## src/rtl/mcu_pkg.sv

```systemverilog
// Shared playback-mode encodings used by the playlist controller, song reader and display.
package mcu_pkg;

  localparam int MODE_W = 2;

  typedef enum logic [MODE_W-1:0] {
    REPEAT_ALL  = 2'b00,
    REPEAT_ONE  = 2'b01,
    STOP_AT_END = 2'b10,
    MODE_RSVD   = 2'b11
  } mode_e;

  // The reserved code falls back to REPEAT_ALL so a corrupted mode self-heals.
  function automatic mode_e next_mode(input mode_e m);
    case (m)
      REPEAT_ALL: return REPEAT_ONE;
      REPEAT_ONE: return STOP_AT_END;
      default:    return REPEAT_ALL;
    endcase
  endfunction

endpackage

```

## src/rtl/dffr.sv

```systemverilog
// Generic register with synchronous active-high reset to a parameterised value.
module dffr #(
  parameter int           W   = 1,
  parameter logic [W-1:0] RST = '0
) (
  input  logic         clk,
  input  logic         r,
  input  logic [W-1:0] d,
  output logic [W-1:0] q
);

  always_ff @(posedge clk) begin
    if (r) q <= RST;
    else   q <= d;
  end

endmodule

```

## src/rtl/wrap_counter.sv

```systemverilog
// Up/down counter over 0..MAX with explicit wrap compares; load_zero > inc > dec.
module wrap_counter #(
  parameter int MAX   = 3,
  parameter int WIDTH = 2
) (
  input  logic             clk,
  input  logic             reset,
  input  logic             inc,
  input  logic             dec,
  input  logic             load_zero,
  output logic [WIDTH-1:0] count
);

  localparam logic [WIDTH-1:0] MAX_V = WIDTH'(MAX);

  logic [WIDTH-1:0] w_count_n;

  always_comb begin
    w_count_n = count;
    if (load_zero)
      w_count_n = '0;
    else if (inc)
      w_count_n = (count == MAX_V) ? '0 : count + WIDTH'(1);
    else if (dec)
      w_count_n = (count == '0) ? MAX_V : count - WIDTH'(1);
  end

  dffr #(.W(WIDTH), .RST('0)) u_count (.clk(clk), .r(reset), .d(w_count_n), .q(count));

endmodule

```

## src/rtl/mcu_playlist.sv

```systemverilog
// Playlist controller: song index, play/pause, playback mode, and the player restart pulse.
module mcu_playlist
  import mcu_pkg::*;
#(
  parameter int NUM_SONGS = 4,
  parameter int SONG_W    = 2
) (
  input  logic              clk,
  input  logic              reset,
  input  logic              play_button,
  input  logic              next_button,
  input  logic              prev_button,
  input  logic              mode_button,
  input  logic              song_done,
  output logic              play,
  output logic              reset_player,
  output logic [SONG_W-1:0] song,
  output logic [MODE_W-1:0] mode
);

  localparam logic [SONG_W-1:0] LAST_SONG = SONG_W'(NUM_SONGS - 1);

  logic              r_play, r_rp, r_armed;
  logic [MODE_W-1:0] r_mode;
  logic [SONG_W-1:0] w_song;
  logic              w_inc, w_dec, w_load_zero;
  logic              w_play_n, w_rp_n, w_armed_n, w_done_ev;
  logic [MODE_W-1:0] w_mode_n;

  assign w_done_ev = song_done & r_play & r_armed;

  always_comb begin
    w_inc       = 1'b0;
    w_dec       = 1'b0;
    w_load_zero = 1'b0;
    w_play_n    = r_play;
    w_rp_n      = 1'b0;
    w_mode_n    = mode_button ? MODE_W'(next_mode(mode_e'(r_mode))) : r_mode;

    if (next_button) begin
      w_inc  = 1'b1;
      w_rp_n = 1'b1;
    end else if (prev_button) begin
      w_dec  = 1'b1;
      w_rp_n = 1'b1;
    end else if (w_done_ev) begin
      w_rp_n = 1'b1;
      if (mode_e'(r_mode) == REPEAT_ONE) begin
        // replay the same song: only the restart pulse
      end else if (mode_e'(r_mode) == STOP_AT_END && w_song == LAST_SONG) begin
        w_load_zero = 1'b1;
        w_play_n    = 1'b0;
      end else begin
        w_inc = 1'b1;
      end
    end else if (play_button) begin
      w_play_n = ~r_play;
    end

    // Disarm once song_done is consumed; re-arm only after it is seen low.
    if (!song_done)     w_armed_n = 1'b1;
    else if (w_done_ev && !next_button && !prev_button) w_armed_n = 1'b0;
    else                w_armed_n = r_armed;
  end

  wrap_counter #(.MAX(NUM_SONGS - 1), .WIDTH(SONG_W)) u_song (
    .clk(clk), .reset(reset), .inc(w_inc), .dec(w_dec),
    .load_zero(w_load_zero), .count(w_song)
  );

  dffr #(.W(1), .RST(1'b0)) u_play  (.clk(clk), .r(reset), .d(w_play_n),  .q(r_play));
  dffr #(.W(1), .RST(1'b0)) u_rp    (.clk(clk), .r(reset), .d(w_rp_n),    .q(r_rp));
  dffr #(.W(1), .RST(1'b1)) u_armed (.clk(clk), .r(reset), .d(w_armed_n), .q(r_armed));
  dffr #(.W(MODE_W), .RST(MODE_W'(REPEAT_ALL))) u_mode (
    .clk(clk), .r(reset), .d(w_mode_n), .q(r_mode)
  );

  assign play         = r_play;
  assign reset_player = r_rp;
  assign song         = w_song;
  assign mode         = r_mode;

endmodule

```

## config.mk

```make
export PLATFORM = ihp-sg13g2
export DESIGN_NAME = mcu_playlist
export DESIGN_NICKNAME = d
export VERILOG_FILES = /design/src/rtl/mcu_pkg.sv /design/src/rtl/dffr.sv /design/src/rtl/wrap_counter.sv /design/src/rtl/mcu_playlist.sv
export SDC_FILE = /design/constraint.sdc
export NUM_CORES = 1
export LEC_CHECK = 0
export BUFFER_PORTS_ARGS = -buffer_cell sg13g2_buf_4
export CORE_AREA = 20 20 83 86
export DETAILED_ROUTE_END_ITERATION = 8
export DIE_AREA = 0 0 103 106
export REMOVE_ABC_BUFFERS = 1
export SETUP_SLACK_MARGIN = 0.1
export SYNTH_ARGS = -nofsm -noshare
export SYNTH_HDL_FRONTEND = slang
export SYNTH_HIERARCHICAL = 1
export SYNTH_SLANG_ARGS = --single-unit
```

## constraint.sdc

```tcl
create_clock -name clk -period 1.4 [get_ports clk]
set_input_delay 0.07 -clock clk [delete_from_list [all_inputs] [get_ports clk]]
set_output_delay 0.07 -clock clk [all_outputs]
set_load 0.03 [all_outputs]
```

==> results of run 1 <==
[state kept, by name, summed over array words and instances (netlist names)]
name,count
u_armed/q,1
u_mode/q,2
u_play/q,1
u_rp/q,1
u_song/u_count/q,2
[layout by cell type, fill, tap and decap left out]
cell      count
a21o_1        1
a21oi_2       2
a22oi_1       1
and2_1        2
buf_2         3
buf_4        12
dfrbpq_1      7
inv_1         2
mux2_1        3
nand2_1       4
nand3_1       2
nand3b_1      1
nor2_1        6
nor2_2        1
nor2b_1       9
nor2b_2       2
nor3_1        1
o21ai_1       1
or2_1         2
tiehi         7
xor2_1        1
[per-layer routing]
layer	routed length [µm]	share of wire (%)
Metal4	15	1.1
Metal5	0	0
Metal2	683	49
Metal3	692	50
[cells in the mapped netlist]
master	instances
nor2b_1	9
dfrbpq_1	7
nor2_1	6
tiehi	5
nand2_1	4
mux2_1	3
a21oi_2	2
and2_1	2
nand3_1	2
nor2b_2	2
or2_1	2
a21o_1	1
a22oi_1	1
inv_1	1
nand3b_1	1
nor2_2	1
nor3_1	1
o21ai_1	1
xor2_1	1
[logic make-up after synthesis]
logic type             synth area share [%]
multiplexers                           6.96
XOR/XNOR                               1.86
AND/OR/NAND/NOR                        34.1
buffers and inverters                 0.696
other                                  4.64
flip-flops                             43.9
AO/OA/AOI/OAI                          7.88
[per-stage QoR]
step / total power (µW) / std cells / utilization [%] / cell area [µm²]
2_1_floorplan: 360 / 54 / - / 797
3_3_place_gp: 397 / 66 / 25.7 / 971
3_5_place_dp: 399 / 66 / 25.7 / 971
4_1_cts: 495 / 70 / 26.6 / 1000
5_1_grt: 515 / 70 / 26.6 / 1000
6_report: 488 / 70 / 26.6 / 1000
[where the power goes]
part | switching (µW) | total, µW | internal [µW]
Combinational | 43.1 | 98.9 | 55.8
Clock | 48.5 | 93.2 | 44.5
Sequential | 11.0 | 296 | 285
Total | 103 | 488 | 385
[worst max-delay path by stage]
stage	startpoint	endpoint	slack (ns)
after floorplan	u_mode/q[1]	u_song/u_count/q[1]	0.26
after global placement	u_mode/q[1]	u_song/u_count/q[1]	0.32
after detailed placement	u_mode/q[1]	u_song/u_count/q[1]	0.28
after CTS	u_mode/q[1]	u_song/u_count/q[1]	0.27
after global routing	u_play/q	u_song/u_count/q[1]	0.17
final	u_play/q	u_song/u_count/q[1]	0.27
[layout make-up]
type	count	area, µm²	area share (%)
inverters	1	5.44	0.542
multi-input cells	39	397	39.6
clock inverters	1	5.44	0.542
tie cells	7	50.8	5.06
flip-flops and latches	7	343	34.2
clock buffers	3	27.2	2.71
repair buffers	12	174	17.4
==> metrics, run 1 <==
GR Util Metal3 3.55%; first-pass GRT wire length 2350 µm; drt pass-1 iters 3; Total GRT Usage 2.10%; Crit path buffers/inverters 0; Routed WL 1390 µm; CP max stage cell dfrbpq_1; crit path launch type flip-flop; Max-slew headroom 92.2%; TritonCTS buffer count 3; Hold Startpoint reset; depth of the CTS H-tree 1; setup bufs post-CTS 0; remaining global-route overflow 0; Die Wd 103 µm; die area 10900 µm²; skew final 0.00348 ns; CP required 1.43 ns; largest area contributor in the synthesized netlist dfrbpq_1; CTS Buffer Depth 2; HP Class input port to flip-flop; Synth Instances 52; reg2reg end u_song/u_count/q[1]; vias 327; Worst setup EP type flip-flop; remaining antenna violation count after routing 0; Crit Path Max Fanout 5; clock insertion delay at the later pin of the skew report 0.15 ns; TNS Setup 0 ns; initial antenna violation count 0; GR peak layer Metal2; Die H 106 µm; n_diodes 0; max-fanout violation count 0; final hold violations 0; family with the most delay on the worst path simple AND/OR/NAND/NOR gates; hold path cells 2; RSZ-0062 raised after global routing false; CTS tree done; largest net degree at the start of global routing 8; Root Buffer buf_2; slack of the worst reg-to-reg path 0.27 ns; crit path DAT 1.17 ns; initial core utilization 20.7%; max-cap viol count 0; Fill cells 267; GP Congestion 0.490; Avg Cell Area, Syn 15.0 µm²; vias in the first global route 374; Synth area leaders dfrbpq_1 44%, nor2b_1 10%, mux2_1 7.0%, nor2_1 5.6%, tiehi 4.6%; Fmax 882 MHz; layout cell share with drive strength beyond 1 28.6%; CTS sink count 7; Final setup violation count 0; Row Count 16; CTS clock-pin slew for the worst setup and hold paths 0.05 ns; Metal2 Usage GRT 5.06%; hold_ws 0.0689 ns; Leak 0.177 µW; Tcrit/Tclk final 81.0%; Post-Synthesis Cell Area 782 µm²; crit-path cells nand3_1, a21oi_2, a21o_1, and2_1, a21oi_2, mux2_1, nor2b_1; Nets 78; Avg WL per Cell 19.9 µm; power per cell area 486 nW/µm²; pre-CTS setup slack 0.285 ns; DR vias/cell 4.67; Top cell by count, worst path a21oi_2; status completed; # DRC 0; drt first-iter violations 76; number of stages on the worst setup path 7; Layout area overhead 28.3%; hold buffers post-CTS 0; Post-CTS Resized 0; Reg2Reg Depth 7; DPL Wire Length 1150 µm; GR Metal4 Demand/Resource 0%; Tap Count 0; WHS Endpoint u_play/q; IO Count 13; post-synth top area share 43.9%; core area 3770 µm²; max-slew violation count 0; Yosys cell types 19; worst-margin pin slew 0.196 ns; yosys warns 9; crit path kind flip-flop to flip-flop; IO Port Bufs 12; fin crit period 1.13 ns; r2r startpoint u_play/q; Seq/Total Area, Yosys 43.9%; Worst VDD drop 1.87 mV; FF+latch count, synth 7; CP max stage delay 0.23 ns; fin worst setup slack 0.266 ns
Power figures use the tool's default switching activity.
==> run 2, diff against run 1 <==
==> constraint.sdc (replaced) <==
create_clock -name clk -period 1.1 [get_ports clk]
set_input_delay 0.055 -clock clk [delete_from_list [all_inputs] [get_ports clk]]
set_output_delay 0.055 -clock clk [all_outputs]
set_load 0.03 [all_outputs]
==> metrics, run 2 (synthesis results as in run 1) <==
slack of the worst reg-to-reg path 0.08 ns; DR vias/cell 4.69; vias in the first global route 410; Reg power frac 58.3%; r2r startpoint u_mode/q[1]; max-slew violation count 0; drt first-iter violations 23; WHS Endpoint u_mode/q[0]; Leak 0.173 µW; vias 366; largest net degree at the start of global routing 8; drt pass-1 iters 4; most common library cell in the layout ignoring fill and taps buf_4; crit path kind flip-flop to flip-flop; DPL Wire Length 1170 µm; clock network power share 18.2%; CP max stage cell dfrbpq_2; skew final 0.00483 ns; CTS tree done; crit path DAT 1.06 ns; Final setup violation count 0; RSZ-0062 raised after global routing true; GP Congestion 0.489; IO Port Bufs 12; clock insertion delay at the later pin of the skew report 0.15 ns; remaining global-route overflow 0; Net Sw Frac 20.8%; logic gate share of total power 23.5%; n_diodes 0; Switching Power 133 µW; Avg WL per Cell 18.9 µm; Nets 86; Worst VDD drop 3.67 mV; Fmax 980 MHz; layout cell share with drive strength beyond 1 33.3%; CTS clock-pin slew for the worst setup and hold paths 0.05 ns; crit-path cells nor2b_2, a21oi_2, a21o_1, and2_1, a21oi_2, mux2_1, nor2b_1; first-pass GRT wire length 2440 µm; hold buffers post-CTS 0; core area 3770 µm²; Crit Path Max Fanout 3; Total GRT Usage 2.23%; TritonCTS buffer count 3; Die H 106 µm; Hold Startpoint reset; Row Count 16; Reg2Reg Depth 7; CTS Buffer Depth 2; power per cell area 585 nW/µm²; Worst setup EP type flip-flop; status completed; hold_ws 0.0551 ns; depth of the CTS H-tree 1; fin cells 78; Root Buffer buf_2; # DRC 0; remaining antenna violation count after routing 0; Top cell by count, worst path a21oi_2; final hold violations 0; internal power 504 µW; GR Util Metal3 4.05%; Tcrit/Tclk final 92.8%; initial core utilization 20.7%; reg2reg end u_song/u_count/q[1]; GR peak layer Metal2; Routed WL 1480 µm; Regs by FF count u_mode/q: 2 flops, u_song/u_count/q: 2 flops; most frequent cells in the layout 12 x buf_4, 7 x nor2b_1, 7 x buf_1, 7 x tiehi, 6 x nor2_1; HP Class input port to flip-flop; crit path launch type flip-flop; Placed Instances 71; Layout area overhead 39.4%; worst-margin pin slew 0.196 ns; CP required 1.14 ns; Max-slew headroom 92.2%; initial antenna violation count 0; max-fanout violation count 0; GR Metal4 Demand/Resource 0%; IO Count 13; Die Wd 103 µm; Tap Count 0; die area 10900 µm²; Metal2 Usage GRT 4.97%; hold path cells 2; CP max stage delay 0.20 ns; max-cap viol count 0; CTS sink count 7; fin crit period 1.02 ns
run 2: cell count changes in the layout (fill, tap and decap cells not counted), sizes merged:
cell and change:
buf +8
run 2: worst max-delay path, delay by kind of cell, from the launching register on:
kind | cells | cell delay [ns]
AOI/OAI and AO/OA | 3 | 0.28
muxes | 1 | 0.16
and+or+nand+nor | 3 | 0.28
DFF | 1 | 0.20
run 2: final cells by class:
cell class | instances | area, µm²
fillers | 269 | 2680
multi-input cells | 39 | 405
flip-flops and latches | 7 | 348
repair buffers | 20 | 249
tie cells | 7 | 50.8
clock buffers | 3 | 27.2
clock inverters | 1 | 5.44
inverters | 1 | 5.44
run 2: worst max-delay path by stage:
| stage | from | end | slack [ns] | cells after the start |
|---|---|---|---|---|
| 2_1_floorplan | u_mode/q[1] | u_song/u_count/q[1] | -0.04 | 7 |
| 3_3_place_gp | u_mode/q[0] | u_song/u_count/q[1] | 0.08 | 7 |
| 3_5_place_dp | u_mode/q[0] | u_song/u_count/q[1] | 0.05 | 7 |
| 4_1_cts | u_play/q | u_song/u_count/q[1] | 0.1 | 7 |
| 5_1_grt | u_play/q | u_song/u_count/q[1] | 0.02 | 7 |
| 6_report | u_mode/q[1] | u_song/u_count/q[1] | 0.08 | 7 |
run 2: repair_timing:
item	in CTS	in global routing
setup endpoints to repair	2	2
pin swaps	2	1
gates resized for setup	5	2
setup buffers	3	0
run 2: power groups by stage:
| stage | sequential, µW | clock [µW] | combinational [µW] |
|---|---|---|---|
| CTS | 370 | 122 | 149 |
| finish | 372 | 116 | 150 |
| floorplan | 396 | 0 | 61.9 |
| detailed placement | 374 | 0 | 141 |
| global route | 373 | 134 | 164 |
| global placement | 374 | 0 | 139 |
run 2: per-layer routing:
metal   wire [µm]  vias to the layer above
Metal5          0                        -
Metal4         23                        0
Metal3        733                        4
Metal2        720                      148
Metal1          -                      214
run 2: metrics by stage:
| step | util, % | area, µm² | power [µW] | setup WS (ns) | setup TNS (ns) |
|---|---|---|---|---|---|
| floorplan | - | 797 | 458 | -0.0374 | -0.0374 |
| global placement | 26.7 | 1010 | 513 | 0.0818 | 0 |
| detailed placement | 26.7 | 1010 | 515 | 0.0510 | 0 |
| CTS | 28.5 | 1070 | 642 | 0.0954 | 0 |
| global route | 28.9 | 1090 | 672 | 0.0155 | 0 |
| finish | 28.9 | 1090 | 637 | 0.0797 | 0 |
